File: src/rtl/serial_subtractor_16bit_pkg.sv
// Shared types and constants for the bit-serial subtractor.
package sub_pkg;
  localparam int DEFAULT_WIDTH = 16;

  typedef enum logic [1:0] {
    IDLE = 2'd0,
    RUN  = 2'd1,
    DONE = 2'd2
  } state_e;

  // The bit counter only needs to reach WIDTH-1.
  function automatic int cnt_width(input int w);
    return (w < 2) ? 1 : $clog2(w);
  endfunction
endpackage

File: src/rtl/serial_subtractor_16bit_if.sv
// Start/busy/done handshake bundle for serial_subtractor_16bit.
// Optional macro SUB_FLAGS_EN adds the zero/ovf result flags.
interface serial_subtractor_16bit_if #(
  parameter int WIDTH = sub_pkg::DEFAULT_WIDTH
);
  logic             start;
  logic [WIDTH-1:0] a;
  logic [WIDTH-1:0] b;
  logic             bin;
  logic             busy;
  logic             done;
  logic [WIDTH-1:0] diff;
  logic             bout;
`ifdef SUB_FLAGS_EN
  logic             zero;
  logic             ovf;

  modport master (output start, a, b, bin,
                  input  busy, done, diff, bout, zero, ovf);
  modport slave  (input  start, a, b, bin,
                  output busy, done, diff, bout, zero, ovf);
`else
  modport master (output start, a, b, bin,
                  input  busy, done, diff, bout);
  modport slave  (input  start, a, b, bin,
                  output busy, done, diff, bout);
`endif
endinterface

File: src/rtl/serial_subtractor_16bit_full_subtractor.sv
// One-bit full subtractor: d = x - y - bi, bo = borrow out.
module full_subtractor (
  input  logic x,
  input  logic y,
  input  logic bi,
  output logic d,
  output logic bo
);
  assign d  = x ^ y ^ bi;
  assign bo = (~x & y) | (~(x ^ y) & bi);
endmodule

File: src/rtl/serial_subtractor_16bit.sv
// Bit-serial a - b - bin, LSB first, one bit per clock under start/busy/done.
// Optional macro SUB_FLAGS_EN adds registered zero and signed-overflow flags.
module serial_subtractor_16bit
  import sub_pkg::*;
#(
  parameter int WIDTH = DEFAULT_WIDTH
) (
  input  logic                      clk,
  input  logic                      rst_n,
  serial_subtractor_16bit_if.slave  bus
);
  localparam int CNT_W = cnt_width(WIDTH);
  localparam logic [CNT_W-1:0] LAST_CNT = CNT_W'(WIDTH - 1);

  state_e           r_state;
  logic [WIDTH-1:0] r_a;
  logic [WIDTH-1:0] r_b;
  logic             r_br;
  logic [CNT_W-1:0] r_cnt;
  logic [WIDTH-1:0] r_diff;
  logic             r_bout;
  logic             r_busy;
  logic             r_done;

  logic             w_d;
  logic             w_bo;
  logic [WIDTH-1:0] w_diff_next;

  full_subtractor u_fs (
    .x  (r_a[0]),
    .y  (r_b[0]),
    .bi (r_br),
    .d  (w_d),
    .bo (w_bo)
  );

  assign w_diff_next = {w_d, r_diff[WIDTH-1:1]};

`ifdef SUB_FLAGS_EN
  logic r_zero;
  logic r_ovf;
`endif

  always_ff @(posedge clk or negedge rst_n) begin
    if (!rst_n) begin
      r_state <= IDLE;
      r_a     <= '0;
      r_b     <= '0;
      r_br    <= 1'b0;
      r_cnt   <= '0;
      r_diff  <= '0;
      r_bout  <= 1'b0;
      r_busy  <= 1'b0;
      r_done  <= 1'b0;
`ifdef SUB_FLAGS_EN
      r_zero  <= 1'b0;
      r_ovf   <= 1'b0;
`endif
    end else begin
      case (r_state)
        IDLE: begin
          r_done <= 1'b0;
          if (bus.start) begin
            r_a     <= bus.a;
            r_b     <= bus.b;
            r_br    <= bus.bin;
            r_cnt   <= '0;
            r_diff  <= '0;
            r_busy  <= 1'b1;
            r_state <= RUN;
          end
        end
        RUN: begin
          r_diff <= w_diff_next;
          r_a    <= r_a >> 1;
          r_b    <= r_b >> 1;
          r_br   <= w_bo;
          r_cnt  <= r_cnt + 1'b1;
          if (r_cnt == LAST_CNT) begin
            r_state <= DONE;
            r_done  <= 1'b1;
            r_bout  <= w_bo;
`ifdef SUB_FLAGS_EN
            // r_br is the borrow into the MSB, w_bo the borrow out of it.
            r_zero  <= (w_diff_next == '0);
            r_ovf   <= r_br ^ w_bo;
`endif
          end
        end
        DONE: begin
          r_done  <= 1'b0;
          r_busy  <= 1'b0;
          r_state <= IDLE;
        end
        default: begin
          r_state <= IDLE;
        end
      endcase
    end
  end

  assign bus.busy = r_busy;
  assign bus.done = r_done;
  assign bus.diff = r_diff;
  assign bus.bout = r_bout;
`ifdef SUB_FLAGS_EN
  assign bus.zero = r_zero;
  assign bus.ovf  = r_ovf;
`endif
endmodule

File: src/flat_wrapper.sv
// flat-port wrapper written by rule: the top's interface ports become plain ports
module serial_subtractor_16bit_flat import sub_pkg::*;
#(
  parameter int WIDTH = DEFAULT_WIDTH
)
  (clk, rst_n, bus_start, bus_a, bus_b, bus_bin, bus_busy, bus_done, bus_diff, bus_bout);
  serial_subtractor_16bit_if #(.WIDTH(WIDTH)) bus_i ();
  input  logic clk;
  input  logic rst_n;
  input wire logic [$bits(bus_i.start)-1:0] bus_start;
  input wire logic [$bits(bus_i.a)-1:0] bus_a;
  input wire logic [$bits(bus_i.b)-1:0] bus_b;
  input wire logic [$bits(bus_i.bin)-1:0] bus_bin;
  output wire logic [$bits(bus_i.busy)-1:0] bus_busy;
  output wire logic [$bits(bus_i.done)-1:0] bus_done;
  output wire logic [$bits(bus_i.diff)-1:0] bus_diff;
  output wire logic [$bits(bus_i.bout)-1:0] bus_bout;
  assign bus_i.start = bus_start;
  assign bus_i.a = bus_a;
  assign bus_i.b = bus_b;
  assign bus_i.bin = bus_bin;
  assign bus_busy = bus_i.busy;
  assign bus_done = bus_i.done;
  assign bus_diff = bus_i.diff;
  assign bus_bout = bus_i.bout;
  serial_subtractor_16bit #(.WIDTH(WIDTH)) u_core (.clk(clk), .rst_n(rst_n), .bus(bus_i));
endmodule
File: config.mk
export PLATFORM = asap7
export DESIGN_NAME = serial_subtractor_16bit_flat
export DESIGN_NICKNAME = d
export VERILOG_FILES = /design/src/rtl/serial_subtractor_16bit_pkg.sv /design/src/rtl/serial_subtractor_16bit_if.sv /design/src/rtl/serial_subtractor_16bit_full_subtractor.sv /design/src/rtl/serial_subtractor_16bit.sv /design/src/flat_wrapper.sv
export SDC_FILE = /design/constraint.sdc
export NUM_CORES = 1
export LEC_CHECK = 0
export ABC_AREA = 1
export BUFFER_PORTS_ARGS = -buffer_cell BUFx2_ASAP7_75t_R
export CAP_MARGIN = 20
export CORE_MARGIN = 2.5
export CORE_UTILIZATION = 64
export CORNER = WC
export CTS_BUF_LIST = BUFx8_ASAP7_75t_R
export DETAILED_ROUTE_END_ITERATION = 12
export PLACE_DENSITY = 0.95
export SETUP_SLACK_MARGIN = 20.0
export SLEW_MARGIN = 30
export SYNTH_ARGS = -nofsm -noshare
export SYNTH_HDL_FRONTEND = slang
export SYNTH_SLANG_ARGS = --single-unit
File: constraint.sdc
# times in ps, capacitances in fF
create_clock -name clk -period 960 [get_ports clk]
set_input_delay 48 -clock clk [delete_from_list [all_inputs] [get_ports clk]]
set_output_delay 48 -clock clk [all_outputs]
set_load 1 [all_outputs]
==> results summary, run 1 <==
The run finished with clean final reports. The routed design has just under 1000 µm of wire. The clock tree synthesis step divided the H-tree into 3 levels. TritonCTS built the clock tree. The detail-routed via count per cell is 6.12.

The fraction of synthesized cell area taken by the top area cell type is 43.4%. The placeable core region came out at 76.5 µm². The per-instance average area after synthesis came out at roughly 0.13 µm². The worst slew margin relative to its limit came out at a little under a third. Port buffering added 54 buffers. The number of setup buffers added after CTS is 0. The tightest min-delay check is of the in -> reg type. Summing every instance area after synthesis gives about 51 µm².

The chip height is around 14 µm. Along the worst hold path, the cell count comes to 3. The top-level I/O count came out at between 50 and 60.

The die outline area came out at 193 µm². At the pin with the least slew margin, the transition time is around 220 ps. The wire length of the first global-routing pass is 1600 µm. Setup repair after global routing left no endpoint under its margin. The number of clock sinks came out at 58. The routed wire length on M3 is between 500 and 600 µm. For the worst flop-to-flop path, the logic depth is 5.

TritonCTS created 9 clock buffers. The unique cell type count in the Yosys netlist came out at 22. The wire length on M2 is approximately 320 µm. In this run the worst path has a maximum fanout of 34. The floorplan has 32 rows. The remaining antenna violation count after routing is 0. The kind of end point of the critical path is a flip-flop.

In the finished design, the share of the clock period the worst path needs comes to 62.1%. The number of hold violations in the final report came out at 0. For this run, the number of standard cells in the final layout without fillers is around 560.

The share of async-settable or async-resettable flops after synthesis came out at 100%. By startpoint and endpoint, the worst setup path is classified as reg -> reg. The starting density of the core came out at 66.2%. In the final layout, the share of cells above drive strength 1 is 18.8%.

The final-report setup violation count is 0. The maximum frequency from static timing analysis is 1680 MHz. The average detailed-routed wire length per instance came out at around 1.8 µm. The post-detailed-placement cell area came out at 56.4 µm². The post-synthesis instance total came out at between 300 and 400. Yosys attributes the largest share of cell area to DFFASRHQNx1 (43%), NAND2x1 (12%), OAI21x1 (8.7%). Max-cap violations in this run came to 0. The wire length on M4 came out at 107 µm. The post-cts resize count came out at 0. In this run the critical register-to-register path is captured at u_core.r_a[7]. For this run, the leading register cell type out of synthesis is DFFASRHQNx1.

The count of pins over their slew limit came to 0. The count of filler cells inserted in the layout came out at 363. The largest total area in the synthesized netlist belongs to DFFASRHQNx1.

The startpoint identified for the worst register-to-register timing path is u_core.r_state[0]. The via count of the first global-routing pass is roughly 3200. The total instance count after detailed placement is about 540. The total vias in the final route came out at 3413.

The insertion delay of the later-clocked pin in the worst-skew pair came out at about 74 ps. The width of the chip is ~14 µm. The overall global routing resource usage came out at 6.27%.

The half-perimeter wire length after placement is about 700 µm. In the final timing run, aggregate negative setup slack is 0 ps. The leakage power of the design is 557 nW.

The global placer's final weighted congestion came out at approximately 0.56. The power per cell area is ~5100 nW/µm². The startpoint identified for the worst hold timing path is bus_a[15].

The sequential fraction of the synthesis area is a little over two fifths. The clock-pin slew on the worst setup and hold paths came out at 21 ps. For this run, the number of Yosys warnings is 1. The tree is rooted in a BUFx8.

The most common cell in the synthesized netlist is INVx1. The data arrival at the endpoint of the critical path came out at 638 ps. By count the netlist is led by INVx1 (91), NAND2x1 (68), DFFASRHQNx1 (58), OAI21x1 (38), NOR2x1 (34). The total iterations of the first detailed-routing run came out at 4. The flip-flop and latch count after synthesis is 58.

The final worst clock skew came out at between 3 and 4 ps. Across the VDD grid, the largest voltage drop is ~1800 µV. No sink is reached through more buffers than the 2 on the longest clock path.

The endpoint required time on the critical path came out at roughly 1000 ps. The first-iteration detailed-routing DRC count came out at 60. The uppermost metal layer occupied by signal nets is M5. The total global routing overflow is 0.

The antenna diode count came out at 0. The post-layout net count came out at ~530. The number of hold buffers added after CTS was 0. The routed design could run at a clock period as short as 597 ps.

The kind of start point of the critical path is a flip-flop. The post-detailed-route DRC marker count is 0. The area growth from synthesis to layout is 17.6%. The cell area after layout is 59.6 µm². The worst-case hold path end point is u_core.r_a[15]. Entering global routing, the biggest net connects 59 pins.

The worst reg-to-reg setup slack is 363 ps.
-- logic make-up after synthesis --
| logic type | Yosys count | share of synthesized area, % |
|---|---|---|
| buf+inv | 114 | 14.2 |
| simple gates | 112 | 20.2 |
| xor+xnor | 1 | 0.316 |
| other cells | 1 | 0.0863 |
| flops | 58 | 43.4 |
| fa+ha+maj | 1 | 0.403 |
| compound gates | 90 | 21.5 |
-- state kept, by name (all words and copies together) (netlist names) --
| name | flops |
|---|---|
| u_core.r_a | 16 |
| u_core.bus.bout | 1 |
| u_core.bus.diff | 16 |
| u_core.r_b | 16 |
| u_core.bus.busy | 1 |
| u_core.r_br | 1 |
| u_core.bus.done | 1 |
| u_core.r_state | 2 |
| u_core.r_cnt | 4 |
-- through the flow --
stage	utilization [%]	hold WS [ps]	total power [mW]	setup WS, ps
after floorplan	-	19.8	0.233	625
after global placement	73.7	79.7	0.244	376
after detailed placement	73.7	81.6	0.248	364
after CTS	76.5	0.760	0.300	361
after global routing	77.9	1.26	0.314	336
final	77.9	1.06	0.302	363
-- critical path, stage by stage, from the launching register on --
cell and delay (ps):
DFFASRHQNx1 125, INVx3 104, OA21x2 148, BUFx5 118, OAI21x1 36, NAND2x1 22
-- routing by layer --
metal	GRT usage, %	vias to the layer above
M2	12.8	1851
M6	0	0
M5	2.28	0
M4	2.48	52
M1	-	1292
M7	0	-
M3	12.9	218
-- placed cells by master (no fill, tap or decap), types with 4 or more instances in the layout --
| master | netlist | final |
|---|---|---|
| INVx1 | 91 | 92 |
| NAND2x1 | 68 | 68 |
| DFFASRHQNx1 | 58 | 58 |
| TIEHIx1 | 1 | 58 |
| BUFx2 | 6 | 57 |
| OAI21x1 | 38 | 38 |
| NOR2x1 | 34 | 34 |
| AOI21x1 | 32 | 32 |
| OAI22x1 | 16 | 16 |
| BUFx8 | 0 | 10 |
| NAND2x2 | 6 | 6 |
| INVx3 | 2 | 4 |
-- final cells by class --
cell class	count	area (µm²)	share of cell area, %
Tap cell	64	1.87	3.13
Tie cell	58	2.54	4.26
Sequential cell	58	22.0	36.9
Timing Repair Buffer	65	5.48	9.20
Clock inverter	6	0.394	0.660
Clock buffer	10	1.75	2.93
Inverter	93	4.13	6.92
Multi-Input combinational cell	204	21.5	36.0
-- power by group --
part / internal [mW] / switching, mW
sequential: 0.0876 / 0.0222
clock: 0.0291 / 0.0218
combinational: 0.0559 / 0.0845
-- how the worst max path moves through the flow --
stage                                 start              to  slack [ps]  cells after the start
after floorplan           u_core.r_state[0]   u_core.r_b[0]         625                      6
after global placement    u_core.r_state[0]  u_core.r_b[14]         376                      5
after detailed placement  u_core.r_state[0]   u_core.r_a[6]         364                      5
after CTS                 u_core.r_state[0]   u_core.r_a[6]         361                      5
after global routing      u_core.r_state[0]   u_core.r_a[1]         336                      5
final                     u_core.r_state[0]   u_core.r_a[7]         363                      5
(Power assumes the default switching activity.)
==> run 2, diff against run 1 <==
--- a/config.mk
+++ b/config.mk
@@ -9,11 +9,11 @@
 export BUFFER_PORTS_ARGS = -buffer_cell BUFx2_ASAP7_75t_R
 export CAP_MARGIN = 20
 export CORE_MARGIN = 2.5
-export CORE_UTILIZATION = 64
+export CORE_UTILIZATION = 60
 export CORNER = WC
 export CTS_BUF_LIST = BUFx8_ASAP7_75t_R
 export DETAILED_ROUTE_END_ITERATION = 12
-export PLACE_DENSITY = 0.95
+export PLACE_DENSITY = 0.91
 export SETUP_SLACK_MARGIN = 20.0
 export SLEW_MARGIN = 30
 export SYNTH_ARGS = -nofsm -noshare
==> constraint.sdc (replaced) <==
# times in ps, capacitances in fF
create_clock -name clk -period 610 [get_ports clk]
set_input_delay 30.5 -clock clk [delete_from_list [all_inputs] [get_ports clk]]
set_output_delay 30.5 -clock clk [all_outputs]
set_load 1 [all_outputs]
==> run 2 against run 1 <==
Final area rose by 1.2%; non-clock buffer count grew 5; critical path type unchanged; wire length decreased by 2.7%; global-route usage down 0.43 points; via count down 0.21%.
==> results summary, run 2 (same netlist as run 1, synthesis figures left out) <==
The critical path goes through INVx3 > OA21x2 > BUFx6f > OAI21x1 > NAND2x1. The number of clock sinks is 58. The run finished with clean final reports. The maximum frequency from static timing analysis came out at roughly 2300 MHz. The area growth from synthesis to layout is 19.1%.

The number of buffers inserted during clock tree synthesis is 9. Across the VDD grid, the largest voltage drop is about 2500 µV. The post-layout net count came out at between 500 and 600. The root cell of the clock tree is BUFx8. The endpoint required time on the critical path is around 650 ps. Setup repair after global routing left no endpoint under its margin. The clock tree from TritonCTS is done. The first detailed-routing pass ran for 2 iterations. The max-cap violation count came out at 0. The count of pins over their slew limit is 0. In the final layout, flip-flops and latches occupy 22.0 µm². Summing all multi-input logic gate instances after layout gives 21.5 µm². The number of standard-cell rows in the floorplan came out at 33.

The post-detailed-route DRC marker count came out at 0. The count of filler cells inserted in the layout is between 300 and 400. The width of the chip is 14.2 µm. The first global-routing pass estimated roughly 1500 µm of wire. In the layout the commonest cells are INVx1 (94), NAND2x1 (68), BUFx2 (59), DFFASRHQNx1 (58), TIEHIx1 (58). The insertion delay of the later-clocked pin in the worst-skew pair came out at between 70 and 80 ps. The largest net degree at the start of global routing is between 50 and 60. The detail-routed via count per cell came out at ~6.

The routed layout has roughly 3400 vias. The data arrival at the endpoint of the critical path came out at around 480 ps. The kind of end point of the critical path is a flip-flop. For this block, the routed nets add up to 956 µm of wire. The number of hold violations in the final report came out at 0.

The overall global routing resource usage came out at 5.84%. The starting density of the core came out at ~62%. The setup total negative slack came out at 0 ps. The number of H-tree levels came out at 3. Summed over all layers, the global routing overflow is 0. The worst setup path is of the reg -> reg kind. The die outline area came out at 201 µm². The worst path needs between 400 and 500 ps of the cycle, external delays included. The commonest non-fill, non-tap cell in the layout is INVx1.

In this run the static leakage power is 571 nW. The post-cts resize count came out at 0. The average detailed-routed wire length per instance came out at 1.69 µm. The slew at the pin with the worst max-slew slack came out at 187 ps. The routed wire length on M3 is ~480 µm. The min-delay analysis places its worst path in the category in -> reg. The clock-pin slew on the worst setup and hold paths is between 20 and 25 ps. The share of the clock period used by the worst path after layout came out at a little under three quarters.

The global placer's final weighted congestion came out at between 0.5 and 0.6. 0 antenna diodes ended up in the layout. The top-level I/O count came out at 55. OpenSTA, run right after detailed placement, puts the worst setup slack at approximately 180 ps.

The remaining antenna violation count after routing came out at 0. The total setup buffers inserted after CTS came out at 0. The maximum root-to-sink buffer count came out at 2. The worst slew margin relative to its limit came out at a little over two fifths. The first-iteration detailed-routing DRC count is between 80 and 90. Among all stages on the critical path, the largest delay is contributed by DFFASRHQNx1. The power per cell area came out at 7910 nW/µm².

The share of post-route cells with drive strength above 1 came out at a little under 20%. The final worst clock skew came out at 4.12 ps. The wire length on M2 came out at 306 µm. The delay of the slowest cell on the worst path is about 120 ps.

The chip height came out at approximately 14 µm. The via count of the first global-routing pass came out at around 3100. Summed over all nets, the half-perimeter wirelength after detailed placement is 691 µm. The highest net fanout along the worst path came out at 21. The placeable core region is 81.3 µm². Setup violations remaining at the end of the flow were counted as 0. The count of port buffers added during placement came out at 54. The wire length on M4 came out at between 100 and 150 µm. The slack of the critical path is 171 ps. The worst setup path is launched from a flip-flop.
## run 2: final cells by class
type                    instances  area share, %
repair buffers                 70           10.1
well taps                      66           3.19
inverters                      93           6.84
flip-flops and latches         58           36.4
clock inverters                 5          0.435
tie cells                      58           4.20
clock buffers                  11           3.19
multi-input cells             204           35.6
## run 2: path summary, 6_finish.rpt
path	cells after the start	startpoint	end	slack (ps)
worst max-delay path	5	u_core.r_state[0]	u_core.r_br	171
min in group asynchronous	3	rst_n	u_core.r_a[12]	8
worst min-delay path	5	bus_a[3]	u_core.r_a[3]	8
max in group asynchronous	4	rst_n	u_core.r_b[8]	534
worst max register to register	5	u_core.r_state[0]	u_core.r_br	171
worst min register to register	1	u_core.bus.diff[0]	u_core.bus.diff[0]	86
## run 2: timing repair
action | CTS | global route
endpoints found under the setup margin | 0 | 0
hold buffers | 2 | 2
hold endpoints to repair | 2 | 9
## run 2: power by group
part           switching, mW  internal [mW]  total, mW
sequential            0.0346          0.138      0.173
combinational          0.133         0.0897      0.223
clock                 0.0324         0.0491     0.0815
## run 2: layer usage
metal	GRT usage (%)	share of wire, %
M2	12.1	32
M3	11.5	51
M4	2.25	11
M5	2.77	6.2
M6	0	0
M7	0	0
## run 2: metrics by stage
stage               std cells  hold WS, ps  utilization, %  instance area [µm²]  power (mW)
detailed placement        543         62.7            70.4                 57.2       0.395
floorplan                 434         2.25               -                 53.2       0.366
global placement          540         62.0            69.8                 56.8       0.386
CTS                       561         3.15            73.3                 59.6       0.478
finish                    565         8.02            74.2                 60.4       0.477
global route              565         6.45            74.2                 60.4       0.497
## run 2: critical path, delay by kind of cell, from the launching register on
family	cells	cell delay (ps)
AO/OA/AOI/OAI	2	131
flip-flops	1	125
buffers and inverters	2	118
AND/OR/NAND/NOR	1	20
==> run 3, diff against run 2 <==
--- a/config.mk
+++ b/config.mk
@@ -9,11 +9,11 @@
 export BUFFER_PORTS_ARGS = -buffer_cell BUFx2_ASAP7_75t_R
 export CAP_MARGIN = 20
 export CORE_MARGIN = 2.5
-export CORE_UTILIZATION = 60
+export CORE_UTILIZATION = 54
 export CORNER = WC
 export CTS_BUF_LIST = BUFx8_ASAP7_75t_R
 export DETAILED_ROUTE_END_ITERATION = 12
-export PLACE_DENSITY = 0.91
+export PLACE_DENSITY = 0.87
 export SETUP_SLACK_MARGIN = 20.0
 export SLEW_MARGIN = 30
 export SYNTH_ARGS = -nofsm -noshare
==> constraint.sdc (replaced) <==
# times in ps, capacitances in fF
create_clock -name clk -period 360 [get_ports clk]
set_input_delay 18 -clock clk [delete_from_list [all_inputs] [get_ports clk]]
set_output_delay 18 -clock clk [all_outputs]
set_load 1 [all_outputs]
==> run 3 against run 2 <==
Clock skew decreased by 0.53 ps; final area increased by 5.4%; die area is 7.1% higher; via count is 3.0% higher; register-to-register slack lost 150 ps; setup slack lost 150 ps; flip-flop and latch count unchanged; clock power grew 77%; largest power group unchanged; combinational power up 77%.
==> results summary, run 3 (same netlist as run 1, synthesis figures left out) <==
The insertion delay of the later-clocked pin in the worst-skew pair came out at about 73 ps. The chip height came out at ~15 µm. The flow ran to the end, and the final reports show no timing, DRC or antenna violations.

The tree is rooted in a BUFx8. The final routed wirelength across all metal layers came out at ~970 µm. The count of pins over their slew limit is 0.

The slack of the critical path is 25.8 ps. The M3 track demand over resource is between 10% and 20%. The first TritonRoute pass finished after 3 iterations. Relative to the synthesized area, the layout overhead comes to 25.6%. The worst min-delay path class is in -> reg. The number of buffers inserted during clock tree synthesis is 9. The clock-pin slew on the worst setup and hold paths is between 20 and 25 ps.

The placeable core region is ~91 µm². The largest vdd supply drop is 4450 µV. The number of clock sinks came out at 58.

The post-detailed-route DRC marker count is 0. The top-level I/O count came out at 55. The routed wire length on M3 came out at roughly 500 µm. The clock tree from TritonCTS is done. The detail-routed via count per cell is approximately 5.7. For this design the ratio of total power to cell area is ~13000 nW/µm². The total overflow left after global routing is 0. Entering global routing, the biggest net connects 32 pins. STA classifies the critical path startpoint as a flip-flop. The floorplan step defined a die boundary enclosing approximately 220 µm².

Data on the critical path is required at its endpoint by 403 ps. In the final design database the tool counted roughly 580 nets. STA classifies the critical path endpoint as a flip-flop.

The wire length of the first global-routing pass is ~1600 µm. The wire length on M4 came out at a little over 100 µm. The number of hold violations in the final report is 0. The critical path is of the reg -> reg type.

The wire length on M2 is 333 µm. Setup total negative slack on the finished layout was measured at 0 ps. The floorplan step set the die width to approximately 15 µm. Along the worst path, the maximum fanout reaches 15. The worst slew margin relative to its limit is 53.1%. For this run, global-route usage on M2 was measured as around an eighth. The leakage power of the design is just over 600 nW. After global routing, the most crowded layer is M2.

Setup violations remaining at the end of the flow were counted as 0. The max-cap violation count came out at 0. The share of post-route cells with drive strength above 1 came out at 26.2%. The overall global routing resource usage came out at 5.62%.

The maximum root-to-sink buffer count came out at 2. The final critical path takes up a little over 90% of the cycle. The average detailed-routed wire length per instance came out at 1.58 µm. Based on the critical path, the design can be clocked at up to around 3000 MHz. The floorplan has 35 rows. The count of port buffers added during placement is 54. The worst path in the final design needs a cycle of ~330 ps, including I/O delays and setup. The final worst clock skew is around 3.6 ps.

The final-layout worst hold slack came out at approximately 2.5 ps. After the first detailed-routing iteration, the DRC count stood at 84. Setup repair after global routing could not meet its margin everywhere. Before CTS, the worst setup slack after placement is around 14 ps. The number of antenna diodes in the final layout is 0. Global routing used under 10% of the available M4 tracks. The top cell types in the final layout, fill and taps aside, are BUFx2 (101), INVx1 (92), NAND2x1 (68), DFFASRHQNx1 (58), TIEHIx1 (58).

The half-perimeter wire length after placement is 688 µm. Data arrives at the worst endpoint at about 380 ps. The completed layout was analyzed and its total power is 0.828 mW. The slew at the pin with the worst max-slew slack is approximately 150 ps. The remaining antenna violation count after routing is 0. The total vias in the final route is approximately 3500.

The global placer's final weighted congestion is 0.529. The clock tree synthesis step divided the H-tree into 3 levels. Leaving out fill and tap cells, the most frequent cell in the layout is BUFx2. The via count of the first global-routing pass is 3213.

The starting density of the core came out at about 56%.
run 3: cell types whose count changed in the layout (fill, tap and decap cells not counted):
cell     change
BUFx4        -1
BUFx2       +42
BUFx4f       +1
BUFx3        +3
BUFx5        -1
BUFx10       +1
BUFx6f       +2
BUFx16f      -2
BUFx8        +1
INVx1        -2
run 3: final timing paths:
path                       cells after the start              start  slack, ps             endpoint
setup / recovery                               4  u_core.r_state[1]         26        u_core.r_b[7]
setup reg to reg                               4  u_core.r_state[1]         26        u_core.r_b[7]
max in group asynchronous                      6              rst_n        238  u_core.bus.diff[14]
hold reg to reg                                1    u_core.bus.done         85      u_core.bus.done
hold / removal                                 5           bus_b[1]          2        u_core.r_b[1]
min in group asynchronous                      4              rst_n         13        u_core.r_a[7]
run 3: stage by stage:
step	std cells	utilization [%]	cell area (µm²)
after floorplan	434	-	53.2
after detailed placement	555	63.8	58.0
final	613	70.1	63.6
after global placement	555	63.8	58.0
after global routing	613	70.1	63.6
after CTS	604	69.1	62.7
run 3: critical path, stage by stage (launching register included):
cell	delay [ps]
DFFASRHQNx1	125
OA21x2	71
BUFx6f	53
OAI21x1	31
NAND2x2	18
run 3: cell type report:
cell class	instances	area, µm²
sequential	58	22.0
multi-input combinational	204	21.5
inverter	93	4.13
clock inverter	3	0.175
fill	436	27.2
tap	70	2.04
timing repair buffer	115	9.20
tie	58	2.54
clock buffer	12	2.10
run 3: report_power, final:
group | internal, mW | switching (mW) | total (mW)
clock network | 0.0897 | 0.0544 | 0.144
logic | 0.165 | 0.229 | 0.395
registers | 0.234 | 0.0556 | 0.289
total | 0.489 | 0.339 | 0.828
run 3: repair_timing:
item,in CTS,in global routing
hold buffers,32,0
setup endpoints to repair,28,40
endpoints found under the hold margin,58,0
pin swaps,0,1
setup buffers,2,7
gates resized for setup,1,4
run 3: layer usage:
layer  vias to the layer above  share of wire (%)
M7                           -                  0
M4                          51                 10
M6                           0                  0
M3                         212                 50
M5                           0                5.0
M2                        1854                 34
M1                        1391                  -
